## config.mk

```make
export PLATFORM = asap7
export DESIGN_NAME = morse_tx_param
export DESIGN_NICKNAME = d
export VERILOG_FILES = /design/src/rtl/morse_pkg.sv /design/src/rtl/morse_unit_timer.sv /design/src/rtl/morse_tx_param.sv
export SDC_FILE = /design/constraint.sdc
export NUM_CORES = 1
export LEC_CHECK = 0
export BUFFER_PORTS_ARGS = -buffer_cell BUFx2_ASAP7_75t_R
export CORE_ASPECT_RATIO = 0.6
export CORE_MARGIN = 1.2
export CORE_UTILIZATION = 54
export CORNER = TC
export DETAILED_ROUTE_END_ITERATION = 8
export MAX_ROUTING_LAYER = M5
export PLACE_DENSITY_LB_ADDON = 0.12
export SLEW_MARGIN = 20
export SYNTH_ARGS = -nofsm -noshare
export SYNTH_HDL_FRONTEND = slang
export SYNTH_HIERARCHICAL = 1
export SYNTH_MINIMUM_KEEP_SIZE = 0
export SYNTH_SLANG_ARGS = --single-unit
```

## constraint.sdc

```tcl
# times in ps, capacitances in fF
create_clock -name ClockIn -period 285 [get_ports ClockIn]
set_clock_uncertainty 20 [all_clocks]
set_input_delay 28.5 -clock ClockIn [delete_from_list [all_inputs] [get_ports ClockIn]]
set_output_delay 28.5 -clock ClockIn [all_outputs]
set_load 0.5 [all_outputs]
```

## src/rtl/morse_pkg.sv

```systemverilog
// Shared types and the Morse symbol ROM for morse_tx_param.
// Digit entries exist only when MORSE_DIGITS_EN is defined.
package morse_pkg;

    typedef enum logic [1:0] {
        StIdle,
        StMark,
        StSpace,
        StGap
    } morse_state_e;

    localparam int unsigned NUM_LETTERS = 26;
    localparam int unsigned NUM_DIGITS  = 10;

    // elems is left-aligned: bit 4 is the first element, 1 = dash.
    typedef struct packed {
        logic [2:0] len;
        logic [4:0] elems;
    } morse_sym_t;

    // len == 0 marks an invalid code.
    function automatic morse_sym_t morse_lookup(input logic [31:0] code);
        morse_sym_t sym;
        sym = '0;
        if (code < NUM_LETTERS) begin
            case (code[4:0])
                5'd0:    sym = {3'd2, 5'b01000};  // A .-
                5'd1:    sym = {3'd4, 5'b10000};  // B -...
                5'd2:    sym = {3'd4, 5'b10100};  // C -.-.
                5'd3:    sym = {3'd3, 5'b10000};  // D -..
                5'd4:    sym = {3'd1, 5'b00000};  // E .
                5'd5:    sym = {3'd4, 5'b00100};  // F ..-.
                5'd6:    sym = {3'd3, 5'b11000};  // G --.
                5'd7:    sym = {3'd4, 5'b00000};  // H ....
                5'd8:    sym = {3'd2, 5'b00000};  // I ..
                5'd9:    sym = {3'd4, 5'b01110};  // J .---
                5'd10:   sym = {3'd3, 5'b10100};  // K -.-
                5'd11:   sym = {3'd4, 5'b01000};  // L .-..
                5'd12:   sym = {3'd2, 5'b11000};  // M --
                5'd13:   sym = {3'd2, 5'b10000};  // N -.
                5'd14:   sym = {3'd3, 5'b11100};  // O ---
                5'd15:   sym = {3'd4, 5'b01100};  // P .--.
                5'd16:   sym = {3'd4, 5'b11010};  // Q --.-
                5'd17:   sym = {3'd3, 5'b01000};  // R .-.
                5'd18:   sym = {3'd3, 5'b00000};  // S ...
                5'd19:   sym = {3'd1, 5'b10000};  // T -
                5'd20:   sym = {3'd3, 5'b00100};  // U ..-
                5'd21:   sym = {3'd4, 5'b00010};  // V ...-
                5'd22:   sym = {3'd3, 5'b01100};  // W .--
                5'd23:   sym = {3'd4, 5'b10010};  // X -..-
                5'd24:   sym = {3'd4, 5'b10110};  // Y -.--
                5'd25:   sym = {3'd4, 5'b11000};  // Z --..
                default: sym = '0;
            endcase
        end
`ifdef MORSE_DIGITS_EN
        else if (code < NUM_LETTERS + NUM_DIGITS) begin
            case (code[5:0])
                6'd26:   sym = {3'd5, 5'b11111};  // 0
                6'd27:   sym = {3'd5, 5'b01111};  // 1
                6'd28:   sym = {3'd5, 5'b00111};  // 2
                6'd29:   sym = {3'd5, 5'b00011};  // 3
                6'd30:   sym = {3'd5, 5'b00001};  // 4
                6'd31:   sym = {3'd5, 5'b00000};  // 5
                6'd32:   sym = {3'd5, 5'b10000};  // 6
                6'd33:   sym = {3'd5, 5'b11000};  // 7
                6'd34:   sym = {3'd5, 5'b11100};  // 8
                6'd35:   sym = {3'd5, 5'b11110};  // 9
                default: sym = '0;
            endcase
        end
`endif
        return sym;
    endfunction

endpackage

```

## src/rtl/morse_unit_timer.sv

```systemverilog
// Morse unit divider: down-counter that reloads to DOT_CYCLES-1 and ticks at zero.
// Clearing restarts a full unit so every unit is exactly DOT_CYCLES cycles.
module morse_unit_timer #(
    parameter int unsigned DOT_CYCLES = 250
) (
    input  logic i_clk,
    input  logic i_rst_n,
    input  logic i_clear,
    output logic o_tick
);

    localparam int unsigned CNT_W = $clog2(DOT_CYCLES);
    localparam logic [CNT_W-1:0] RELOAD = CNT_W'(DOT_CYCLES - 1);

    logic [CNT_W-1:0] r_count;

    always_ff @(posedge i_clk) begin
        if (!i_rst_n || i_clear) begin
            r_count <= RELOAD;
        end else if (r_count == '0) begin
            r_count <= RELOAD;
        end else begin
            r_count <= r_count - CNT_W'(1);
        end
    end

    assign o_tick = (r_count == '0);

endmodule

```

## src/rtl/morse_tx_param.sv

```systemverilog
// Parametrised Morse on-off keyer: one symbol per Start handshake on DotDashOut.
// Define MORSE_DIGITS_EN to key codes 26..35 as digits; otherwise they raise Error.
module morse_tx_param
    import morse_pkg::*;
#(
    parameter int unsigned DOT_CYCLES = 250,
    parameter int unsigned DASH_UNITS = 3,
    parameter int unsigned GAP_UNITS  = 3,
    parameter int unsigned CODE_W     = 6
) (
    input  logic              ClockIn,
    input  logic              Resetn,
    input  logic              Start,
    input  logic [CODE_W-1:0] Letter,
    output logic              Ready,
    output logic              Busy,
    output logic              Done,
    output logic              Error,
    output logic              DotDashOut
);

    localparam int unsigned UNIT_MAX = (DASH_UNITS > GAP_UNITS) ? DASH_UNITS : GAP_UNITS;
    localparam int unsigned UNIT_W   = $clog2(UNIT_MAX + 1);
    localparam logic [UNIT_W-1:0] DASH_LOAD = UNIT_W'(DASH_UNITS - 1);
    localparam logic [UNIT_W-1:0] GAP_LOAD  = UNIT_W'(GAP_UNITS - 1);

    morse_state_e      r_state;
    morse_state_e      w_state_next;
    logic [UNIT_W-1:0] r_units;
    logic [UNIT_W-1:0] w_units_next;
    logic [4:0]        r_shift;
    logic [4:0]        w_shift_next;
    logic [2:0]        r_left;
    logic [2:0]        w_left_next;
    logic              r_done;
    logic              w_done_next;
    logic              r_error;
    logic              w_error_next;
    logic              w_timer_clear;
    logic              w_tick;
    morse_sym_t        w_sym;

    assign w_sym = morse_lookup(32'(Letter));

    morse_unit_timer #(
        .DOT_CYCLES(DOT_CYCLES)
    ) u_unit_timer (
        .i_clk   (ClockIn),
        .i_rst_n (Resetn),
        .i_clear (w_timer_clear),
        .o_tick  (w_tick)
    );

    always_comb begin
        w_state_next  = r_state;
        w_units_next  = r_units;
        w_shift_next  = r_shift;
        w_left_next   = r_left;
        w_done_next   = 1'b0;
        w_error_next  = 1'b0;
        w_timer_clear = 1'b0;
        unique case (r_state)
            StIdle: begin
                if (Start) begin
                    w_timer_clear = 1'b1;
                    if (w_sym.len != 3'd0) begin
                        w_state_next = StMark;
                        w_shift_next = w_sym.elems;
                        w_left_next  = w_sym.len - 3'd1;
                        w_units_next = w_sym.elems[4] ? DASH_LOAD : '0;
                    end else begin
                        w_error_next = 1'b1;
                    end
                end
            end
            StMark: begin
                if (w_tick) begin
                    if (r_units != '0) begin
                        w_units_next = r_units - UNIT_W'(1);
                    end else if (r_left == 3'd0) begin
                        w_state_next = StGap;
                        w_units_next = GAP_LOAD;
                    end else begin
                        w_state_next = StSpace;
                        w_units_next = '0;
                        w_shift_next = {r_shift[3:0], 1'b0};
                        w_left_next  = r_left - 3'd1;
                    end
                end
            end
            StSpace: begin
                // Inter-element space is always a single unit.
                if (w_tick) begin
                    w_state_next = StMark;
                    w_units_next = r_shift[4] ? DASH_LOAD : '0;
                end
            end
            StGap: begin
                if (w_tick) begin
                    if (r_units != '0) begin
                        w_units_next = r_units - UNIT_W'(1);
                    end else begin
                        w_state_next = StIdle;
                        w_done_next  = 1'b1;
                    end
                end
            end
            default: w_state_next = StIdle;
        endcase
    end

    always_ff @(posedge ClockIn) begin
        if (!Resetn) begin
            r_state <= StIdle;
            r_units <= '0;
            r_shift <= '0;
            r_left  <= '0;
            r_done  <= 1'b0;
            r_error <= 1'b0;
        end else begin
            r_state <= w_state_next;
            r_units <= w_units_next;
            r_shift <= w_shift_next;
            r_left  <= w_left_next;
            r_done  <= w_done_next;
            r_error <= w_error_next;
        end
    end

    // Keying follows the state directly so a reset drops the mark on the same edge.
    assign DotDashOut = (r_state == StMark);
    assign Ready      = (r_state == StIdle);
    assign Busy       = (r_state != StIdle);
    assign Done       = r_done;
    assign Error      = r_error;

endmodule

```

# Yosys cells after proc, flatten, opt, wreduce, memory -nomap -nowiden
# Memory sizes are Yosys's and may differ from the RTL's.
# Index checks and enable logic that the tools add are counted.
# classes
order_cmp	1
muxes	37
n_eq_ne	12
n_reduce_logical	15
n_addsub	4
# op_table
cell	count
2-to-1 mux 2 bit	17
2-to-1 mux 5 bit	5
case mux 2 bit (4 select lines)	2
2-to-1 mux 3 bit	5
AND reduction 6 bit	2
inequality test 2 bit (second input constant)	5
case mux 5 bit (2 select lines)	1
zero test 8 bit	1
2-to-1 mux 8 bit	1
inequality test 2 x 1 -> 1 bit (second input constant)	4
subtractor 8 x 1 -> 8 bit (second input constant)	1
AND reduction 7 bit	1
less-than comparator 6 x 5 -> 1 bit (second input constant)	1
case mux 3 bit (2 select lines)	1
AND reduction 3 bit	2
nonzero test 2 bit	3
subtractor 3 x 1 -> 3 bit (second input constant)	2
2-to-1 mux 1 bit	5
equality test 2 bit (second input constant)	2
zero test 3 bit	1
nonzero test 3 bit	1
equality test 2 x 1 -> 1 bit (second input constant)	1
zero test 2 bit	1
OR reduction 2 bit	1
3 further kinds	3
# word_totals
inputBits	9
ff_bits	22
romBits	224
n_memories	1
# memory_table
memory	depth	word_bits	read_ports	rd_clocked_by_memory_dff	write_ports	line_no	rtl
(no name shown)	32	7	1	0	0	morse_pkg.sv:26	case (code[4:0])

# Longest topological paths before layout
# Gate-level depths: netlist of run 1.
# depth
depth_word	6
mapped_depth	8
mapped_depth_nobuf	7

# Cells and area by module
# The synthesis of run 1 kept the hierarchy.
# modules_own_cells
module	cells_per_inst	seq_area_each_um2	instances	area_each_um2
morse_tx_param	153	3.791	1	17.263
morse_unit_timer	38	2.333	1	5.584

# Least setup slack after synthesis of run 1
# Ideal clock, no wire load.
# synth_timing
kind	reg-to-reg
from	register u_unit_timer.r_count[0]
to	register r_shift[3]
t_arrival_ps	280.1
setup_slack_ps	-21.9
path_stages_with_launch	9
setup_ps	6.8
required_ps	258.2
period_less_slack_ps	306.9
cell_sequence	DFFHQNx1 -> AND4x1 -> BUFx6f -> AND2x4 -> NAND2x1 -> AO21x2 -> BUFx6f -> OR3x1 -> OA211x2
# synth_via
elab_chain_len	3
# synth_lines
item	line_no	rtl
from (decl)	morse_unit_timer.sv:15	logic [CNT_W-1:0] r_count;
from (signal assigned)	morse_unit_timer.sv:23	r_count <= r_count - CNT_W'(1);
zero test 8 bit	morse_unit_timer.sv:27	assign o_tick = (r_count == '0);
net w_tick	morse_tx_param.sv:40	logic w_tick;
inequality test 2 x 1 -> 1 bit (no source line)	--	
AND reduction 6 bit (no source line)	--	
to (signal assigned)	morse_tx_param.sv:123	r_shift <= w_shift_next;
to (decl)	morse_tx_param.sv:31	logic [4:0] r_shift;
# The timed path passes the listed nets, and every way through them passes these cells.
# A chain may end at the register's enable or synchronous reset.

# Final worst setup path of run 1
# layout_timing
from	register r_state[1]
to	register r_left[1]
# layout_via
elab_chain_len	3
word_cells_on_any_way	10
cone_classes	eq/ne (6); mux (1); reduce/logical (3)
# layout_lines
item	line_no	rtl
from (decl)	morse_tx_param.sv:27	morse_state_e r_state;
from (signal assigned)	morse_tx_param.sv:114	r_state <= StIdle;
from (signal assigned)	morse_tx_param.sv:121	r_state <= w_state_next;
equality test 2 x 1 -> 1 bit or zero test 2 bit (tied branches)	morse_tx_param.sv:62	unique case (r_state)
inequality test 2 bit (no source line), or another cell as far along	--	
AND reduction 6 bit (no source line)	--	
to (signal assigned)	morse_tx_param.sv:124	r_left <= w_left_next;
to (decl)	morse_tx_param.sv:33	logic [2:0] r_left;
# Parallel ways exist; a longest one is shown, timed or not.

==> impl_table.tex, run 1 <==
\begin{tabular}{lr}
\hline
Metric & Value \\
\hline
\multicolumn{2}{l}{\textbf{Status}} \\
Run status & complete, no violations \\
\multicolumn{2}{l}{\textbf{Floorplan}} \\
Die Height & 7.44 um \\
Effective utilization at floorplan & 0.565 \\
Total core area & 40.4 um\^{}2 \\
Boundary Pins & 14 \\
Number of placement rows & 18 \\
X dimension of the die & 10.8 um \\
DIE AREA & 80.3 um\^{}2 \\
\multicolumn{2}{l}{\textbf{Drt}} \\
First-pass DRT Iterations & 3 \\
Post-Route WL & 527 um \\
Residual DRC & 0 \\
Number of DRC markers after the initial detailed-route iteration & 48 \\
Via count & 1993 \\
Count of nets left with antenna violations after detail routing & 0 \\
Routed wire length per instance & 1.97 um \\
M3 routed WL & 240 um \\
M4 WL post-DR & 59 um \\
Mean number of vias per cell & 7.44 \\
M2 routed wirelength after detailed routing & 217 um \\
\multicolumn{2}{l}{\textbf{Synthesis}} \\
Unique cell type count in the Yosys netlist & 33 \\
Post-synth ARST share & 0 \\
Synth area leader & DFFHQNx1\_ASAP7\_75t\_R \\
Yosys reg bits & 21 \\
Combined area of all synthesized cells & 22.8 um\^{}2 \\
Share of synthesized area occupied by flip-flops and latches & 0.268 \\
Share of Yosys cell area claimed by the top area cell type & 0.268 \\
Biggest area contributors in the synthesized netlist & DFFHQNx1\_ASAP7\_75t\_R 27\%, AO21x1\_ASAP7\_75t\_R 7.7\%, OA211x2\_ASAP7\_75t\_R 7.1\% \\
Synthesized Nets & 200 \\
Top cells by count, synth & 21 x DFFHQNx1\_ASAP7\_75t\_R, 20 x AO21x1\_ASAP7\_75t\_R, 20 x INVx1\_ASAP7\_75t\_R, 14 x OA211x2\_ASAP7\_75t\_R, 13 x NAND2x1\_ASAP7\_75t\_R \\
Synthesized instance count & 191 \\
Most instantiated library cell after synthesis & DFFHQNx1\_ASAP7\_75t\_R \\
Count of yosys warnings during synthesis & 33 \\
Syn avg cell area & 0.120 um\^{}2 \\
Most instantiated flip-flop cell in the synthesis netlist & DFFHQNx1\_ASAP7\_75t\_R \\
\multicolumn{2}{l}{\textbf{Timing}} \\
Tcrit/Tclk final & 0.990 \\
Hold Violations, Final & 0 \\
Worst slew pin tran & 66.8 ps \\
Shortest period the worst path allows & 282 ps \\
Max transition margin & 0.791 \\
Final count of pins violating max slew & 0 \\
Highest clock rate & 3.54 GHz \\
RSZ-0062 raised after global routing & true \\
Final number of setup-violating endpoints & 0 \\
Hold WS & 14.0 ps \\
\multicolumn{2}{l}{\textbf{Setup path}} \\
Data required time of the worst path & 301 ps \\
Maximum fanout along the worst path & 4 \\
Startpoint kind of the worst setup timing path & flop \\
Worst path arrival time & 299 ps \\
Combined buffer and inverter count along the critical path & 2 \\
Maximum single-stage delay on the critical path & 73 ps \\
Crit Path Class & reg2reg \\
Type of element capturing the critical path & flop \\
CP max stage cell & DFFHQNx2\_ASAP7\_75t\_R \\
Critical-path cell list & BUFx6f, NAND2x2, OR4x1, BUFx3, AOI21x1, AND5x1, AO221x1 \\
Top cell family by delay on the critical path & simple AND/OR/NAND/NOR gates \\
\multicolumn{2}{l}{\textbf{Power and ir drop}} \\
Net Switching & 0.0622 mW \\
Switching share of total power & 0.292 \\
Portion of total power attributed to the clock network & 0.246 \\
Cell-internal power & 0.151 mW \\
Total power & 0.213 mW \\
Maximum VDD drop & 4.12 mV \\
Areal power density over the cells & 7710 mW/mm\^{}2 \\
Combinational share of power & 0.309 \\
Proportion of power drawn by flip-flops and latches & 0.445 \\
Reported leakage power & 26.5 nW \\
\multicolumn{2}{l}{\textbf{CTS}} \\
Clock Root Buffer & BUFx2\_ASAP7\_75t\_R \\
Clock transition time at the flip-flop clock pins of the worst setup and hold paths & 36 ps \\
Number of buffers between clock root and the deepest sink & 2 \\
TritonCTS Buffers & 3 \\
Clock sinks & 21 \\
TritonCTS clock tree & built \\
CTS H-tree depth & 1 \\
Clock latency reported for the late side of the worst-skew pair & 47 ps \\
\multicolumn{2}{l}{\textbf{Cells and area}} \\
Synth-to-Final Area Change & 21.1\% \\
Post-Route Utilization & 0.684 \\
Number of diodes & 0 \\
Fraction of layout cells with a size suffix above 1 & 0.457 \\
Number of nets in the layout & 242 \\
\multicolumn{2}{l}{\textbf{Placed design}} \\
Weighted congestion at the end of routability-driven global placement & 0.628 \\
DPL Wire Length & 397 um \\
Port Buffers & 13 \\
\multicolumn{2}{l}{\textbf{Global routing}} \\
Gr ovfl total & 0 \\
Number of global-route vias before repair & 1760 \\
Largest net degree at the start of global routing & 17 \\
Global-route wire length before repair & 833 um \\
GRT Total Usage & 0.103 \\
\multicolumn{2}{l}{\textbf{Run}} \\
Count of max-cap constraint violations & 0 \\
\multicolumn{2}{l}{\textbf{Hold path}} \\
Type of the worst min-delay path & in2reg \\
\hline
\end{tabular}
-- metal layers --
| metal | vias to the layer above | global-route usage | part of all wire |
|---|---|---|---|
| M7 | - | - | 0 |
| M6 | 0 | - | 0 |
| M5 | 0 | 0.00930 | 0.017 |
| M4 | 13 | 0.0221 | 0.11 |
| M3 | 147 | 0.148 | 0.46 |
| M2 | 1066 | 0.205 | 0.41 |
| M1 | 767 | - | - |
-- layout make-up --
| type | count | area [um^2] |
|---|---|---|
| clock buffer | 4 | 0.423 |
| timing repair buffer | 49 | 4.33 |
| sequential | 21 | 6.15 |
| fill | 210 | 12.8 |
| tap | 36 | 1.05 |
| multi-input combinational | 138 | 14.8 |
| inverter | 20 | 0.904 |
-- stage by stage --
step	instances	area [um^2]	TNS, ps	setup WS (ps)
after floorplan	191	22.9	-62.5	-16.8
after global placement	253	26.2	0	2.90
after detailed placement	253	26.2	-2.89	-2.89
after CTS	264	27.3	0	3.83
after global routing	268	27.7	-0.598	-0.598
final	268	27.7	0	2.80
-- power groups by stage --
| stage | registers [mW] | clock network [mW] | logic [mW] |
|---|---|---|---|
| 2_1_floorplan | 0.0992 | 0 | 0.0464 |
| 3_3_place_gp | 0.0991 | 0 | 0.0609 |
| 3_5_place_dp | 0.0992 | 0 | 0.0619 |
| 4_1_cts | 0.0948 | 0.0532 | 0.0641 |
| 5_1_grt | 0.0950 | 0.0550 | 0.0683 |
| 6_report | 0.0949 | 0.0526 | 0.0659 |
-- cell families after synthesis --
group           share of synthesized area
simple gates                        0.280
xor+xnor                           0.0491
flops                               0.268
compound gates                      0.316
buf+inv                            0.0868
-- path summary, 6_finish.rpt --
| check | startpoint | to | slack (ps) | depth (start not counted) |
|---|---|---|---|---|
| min reg2reg | u_unit_timer/r_count[3]$_SDFF_PP1_ | u_unit_timer/r_count[3]$_SDFF_PP1_ | 54 | 2 |
| max reg2reg | r_state[1]$_SDFFE_PN0P_ | r_left[1]$_SDFFE_PN0P_ | 3 | 7 |
| min | Resetn | r_units[0]$_SDFFE_PN0P_ | 14 | 3 |
| max | r_state[1]$_SDFFE_PN0P_ | r_left[1]$_SDFFE_PN0P_ | 3 | 7 |
-- registers in the layout, summed over array words and instances, names as in the netlist --
name / flops
u_unit_timer/r_count: 8
r_shift: 4
r_left: 3
r_state: 2
r_units: 2
Done: 1
Error: 1
-- what timing repair did --
| action | CTS | global route |
|---|---|---|
| gates cloned | 0 | 0 |
| pin swaps | 0 | 3 |
| endpoints found under the setup margin | 2 | 5 |
| hold endpoints to repair | 5 | 0 |
| resized for setup | 2 | 2 |
| hold buffers | 2 | 0 |
| setup buffers | 5 | 4 |
-- cells in the final DEF (no fill, tap or decap), types with 2 or more instances in the layout --
cell type and n:
AND5x1_ASAP7_75t_R 2, BUFx2_ASAP7_75t_R 18, OR2x2_ASAP7_75t_R 5, OAI21x1_ASAP7_75t_R 5, BUFx3_ASAP7_75t_R 29, NAND3x1_ASAP7_75t_R 2, AOI211x1_ASAP7_75t_R 2, XNOR2x2_ASAP7_75t_R 5
AOI21x1_ASAP7_75t_R 5, AND2x2_ASAP7_75t_R 9, BUFx6f_ASAP7_75t_R 4, AO32x1_ASAP7_75t_R 3, AND3x1_ASAP7_75t_R 10, AO221x1_ASAP7_75t_R 5, OR3x1_ASAP7_75t_R 7, NAND2x1_ASAP7_75t_R 12
OR4x1_ASAP7_75t_R 2, INVx2_ASAP7_75t_R 2, NAND2x2_ASAP7_75t_R 2, DFFHQNx2_ASAP7_75t_R 2, OA211x2_ASAP7_75t_R 14, NOR2x1_ASAP7_75t_R 7, INVx1_ASAP7_75t_R 18, AND4x1_ASAP7_75t_R 6
AO21x1_ASAP7_75t_R 20, DFFHQNx1_ASAP7_75t_R 19, XOR2x2_ASAP7_75t_R 2, OA21x2_ASAP7_75t_R 6
-- worst reg2reg max path, stage delays in order, from the launching register on --
cell and delay (ps):
DFFHQNx2_ASAP7_75t_R 73, BUFx6f_ASAP7_75t_R 24, NAND2x2_ASAP7_75t_R 9, OR4x1_ASAP7_75t_R 41, BUFx3_ASAP7_75t_R 25, AOI21x1_ASAP7_75t_R 17
AND5x1_ASAP7_75t_R 41, AO221x1_ASAP7_75t_R 21
(Power assumes the default switching activity.)
==> inputs of run 2 (changes only) <==
--- a/config.mk
+++ b/config.mk
@@ -6,7 +6,6 @@
 export NUM_CORES = 1
 export LEC_CHECK = 0
 export BUFFER_PORTS_ARGS = -buffer_cell BUFx2_ASAP7_75t_R
-export CORE_ASPECT_RATIO = 0.6
 export CORE_MARGIN = 1.2
 export CORE_UTILIZATION = 54
 export CORNER = TC
==> impl_table.tex, run 2 (synthesis results as in run 1) <==
\begin{tabular}{lr}
\hline
Metric & Value \\
\hline
\multicolumn{2}{l}{\textbf{CTS}} \\
Clock latency reported for the late side of the worst-skew pair & 49 ps \\
TritonCTS clock tree & built \\
CTS H-tree depth & 1 \\
Clock Root Buffer & BUFx2\_ASAP7\_75t\_R \\
Number of buffers between clock root and the deepest sink & 2 \\
TritonCTS Buffers & 3 \\
Clock transition time at the flip-flop clock pins of the worst setup and hold paths & 40 ps \\
Clock sinks & 21 \\
\multicolumn{2}{l}{\textbf{Drt}} \\
Routed wire length per instance & 1.62 um \\
Residual DRC & 0 \\
Via count & 1822 \\
Number of DRC markers after the initial detailed-route iteration & 32 \\
Count of nets left with antenna violations after detail routing & 0 \\
Mean number of vias per cell & 6.70 \\
Post-Route WL & 440 um \\
First-pass DRT Iterations & 2 \\
\multicolumn{2}{l}{\textbf{Setup path}} \\
Worst setup slack for register-to-register paths & 4 ps \\
Type of element capturing the critical path & flop \\
Maximum fanout along the worst path & 6 \\
Cell depth of the worst flop-to-flop path & 7 \\
Startpoint of the worst register-to-register path & u\_unit\_timer/r\_count[6]\$\_SDFF\_PP1\_ \\
Endpoint of the lowest-slack register-to-register path & r\_left[1]\$\_SDFFE\_PN0P\_ \\
Worst path arrival time & 299 ps \\
Startpoint kind of the worst setup timing path & flop \\
Data required time of the worst path & 302 ps \\
Crit Path Class & reg2reg \\
\multicolumn{2}{l}{\textbf{Cells and area}} \\
Register ranked first by flip-flop count & u\_unit\_timer/r\_count \\
Filler Cell Count & 240 \\
Number of diodes & 0 \\
Most common library cell in the layout ignoring fill and taps & BUFx3\_ASAP7\_75t\_R \\
Synth-to-Final Area Change & 20.0\% \\
Post-Route Utilization & 0.687 \\
Highest-count cells in the layout ignoring fill and taps & 24 x BUFx3\_ASAP7\_75t\_R, 20 x DFFHQNx1\_ASAP7\_75t\_R, 20 x AO21x1\_ASAP7\_75t\_R, 19 x INVx1\_ASAP7\_75t\_R, 18 x BUFx2\_ASAP7\_75t\_R \\
Final non-filler cell total & 272 \\
Number of nets in the layout & 236 \\
Number of flip-flops under the largest register name & 8 \\
Biggest registers after layout & u\_unit\_timer/r\_count (8), r\_shift (4), r\_left (3) \\
Fraction of layout cells with a size suffix above 1 & 0.438 \\
\multicolumn{2}{l}{\textbf{Floorplan}} \\
X dimension of the die & 8.90 um \\
Boundary Pins & 14 \\
Total core area & 39.9 um\^{}2 \\
DIE AREA & 79.3 um\^{}2 \\
Effective utilization at floorplan & 0.573 \\
Number of placement rows & 23 \\
Die Height & 8.90 um \\
\multicolumn{2}{l}{\textbf{Timing}} \\
Hold Violations, Final & 0 \\
Shortest period the worst path allows & 281 ps \\
Tcrit/Tclk final & 0.987 \\
Final count of pins violating max slew & 0 \\
Max transition margin & 0.802 \\
Final worst slack & 3.63 ps \\
RSZ-0062 raised after global routing & true \\
Worst slew pin tran & 63.4 ps \\
Highest clock rate & 3.55 GHz \\
Accumulated negative setup slack & 0 ps \\
Hold WS & 9.55 ps \\
Final number of setup-violating endpoints & 0 \\
\multicolumn{2}{l}{\textbf{Power and ir drop}} \\
Combinational share of power & 0.299 \\
Net Switching & 0.0624 mW \\
Areal power density over the cells & 7790 mW/mm\^{}2 \\
Cell-internal power & 0.151 mW \\
Proportion of power drawn by flip-flops and latches & 0.445 \\
Reported leakage power & 25.2 nW \\
Maximum VDD drop & 3.23 mV \\
Switching share of total power & 0.292 \\
Portion of total power attributed to the clock network & 0.255 \\
\multicolumn{2}{l}{\textbf{Placed design}} \\
Port Buffers & 13 \\
Weighted congestion at the end of routability-driven global placement & 0.541 \\
Pre-CTS worst setup slack & 6.48 ps \\
DPL Wire Length & 343 um \\
Placed cells & 261 \\
\multicolumn{2}{l}{\textbf{Global routing}} \\
Largest net degree at the start of global routing & 17 \\
GRT Total Usage & 0.0912 \\
Number of global-route vias before repair & 1704 \\
Global-route wire length before repair & 729 um \\
Gr ovfl total & 0 \\
\multicolumn{2}{l}{\textbf{Status}} \\
Run status & complete, no violations \\
\multicolumn{2}{l}{\textbf{Hold path}} \\
Number of cells on the worst hold path & 3 \\
Start point of the worst min-delay path & Resetn \\
Type of the worst min-delay path & in2reg \\
Hold Path Sink & r\_units[0]\$\_SDFFE\_PN0P\_ \\
\multicolumn{2}{l}{\textbf{Run}} \\
Count of max-cap constraint violations & 0 \\
\hline
\end{tabular}
## run 2: stage by stage
| stage | total power, mW | instance area [um^2] |
|---|---|---|
| floorplan | 0.146 | 22.9 |
| global placement | 0.159 | 26.3 |
| finish | 0.214 | 27.4 |
| global route | 0.219 | 27.4 |
| CTS | 0.212 | 27.2 |
| detailed placement | 0.160 | 26.3 |
## run 2: repair_timing
action	CTS	global route
endpoints found under the hold margin	6	0
gates resized for setup	1	1
pin swaps	0	2
endpoints found under the setup margin	1	2
hold buffers	2	0
setup buffers	3	2
cloned	0	0
## run 2: final cells by class
| type | count | area (um^2) | area share |
|---|---|---|---|
| clock buffers | 4 | 0.423 | 0.0154 |
| inverters | 20 | 0.889 | 0.0324 |
| multi-input cells | 138 | 14.9 | 0.542 |
| flip-flops and latches | 21 | 6.14 | 0.224 |
| well taps | 46 | 1.34 | 0.0489 |
| repair buffers | 43 | 3.78 | 0.138 |
## run 2: how the worst max path moves through the flow
stage / start / endpoint / cells after the start
2_1_floorplan: u_unit_timer/r_count[0]$_SDFF_PP1_ / r_shift[3]$_SDFFE_PN0P_ / 8
3_3_place_gp: Letter[2] / r_left[1]$_SDFFE_PN0P_ / 7
3_5_place_dp: Letter[2] / r_left[1]$_SDFFE_PN0P_ / 7
4_1_cts: u_unit_timer/r_count[6]$_SDFF_PP1_ / r_left[1]$_SDFFE_PN0P_ / 7
5_1_grt: u_unit_timer/r_count[6]$_SDFF_PP1_ / r_left[1]$_SDFFE_PN0P_ / 7
6_report: u_unit_timer/r_count[6]$_SDFF_PP1_ / r_left[1]$_SDFFE_PN0P_ / 7
## run 2: worst max-delay path: stages, from the launching register on
cell	delay, ps
DFFHQNx1_ASAP7_75t_R	65
AND4x2_ASAP7_75t_R	41
AND2x4_ASAP7_75t_R	27
NAND2x2_ASAP7_75t_R	14
AO21x2_ASAP7_75t_R	35
BUFx6f_ASAP7_75t_R	24
NOR3x1_ASAP7_75t_R	12
AO221x1_ASAP7_75t_R	28
## run 2: power groups by stage
stage	clock network [mW]	logic, mW	registers (mW)
after CTS	0.0546	0.0626	0.0950
after detailed placement	0	0.0604	0.0992
after floorplan	0	0.0464	0.0992
final	0.0545	0.0639	0.0951
after global placement	0	0.0598	0.0992
after global routing	0.0573	0.0668	0.0953
## run 2: layer usage
layer,GRT usage,up-vias,routed length [um]
M7,-,-,0
M6,-,0,0
M5,0.0174,0,8
M4,0.0162,9,23
M3,0.147,73,233
M2,0.157,985,174
M1,-,755,-
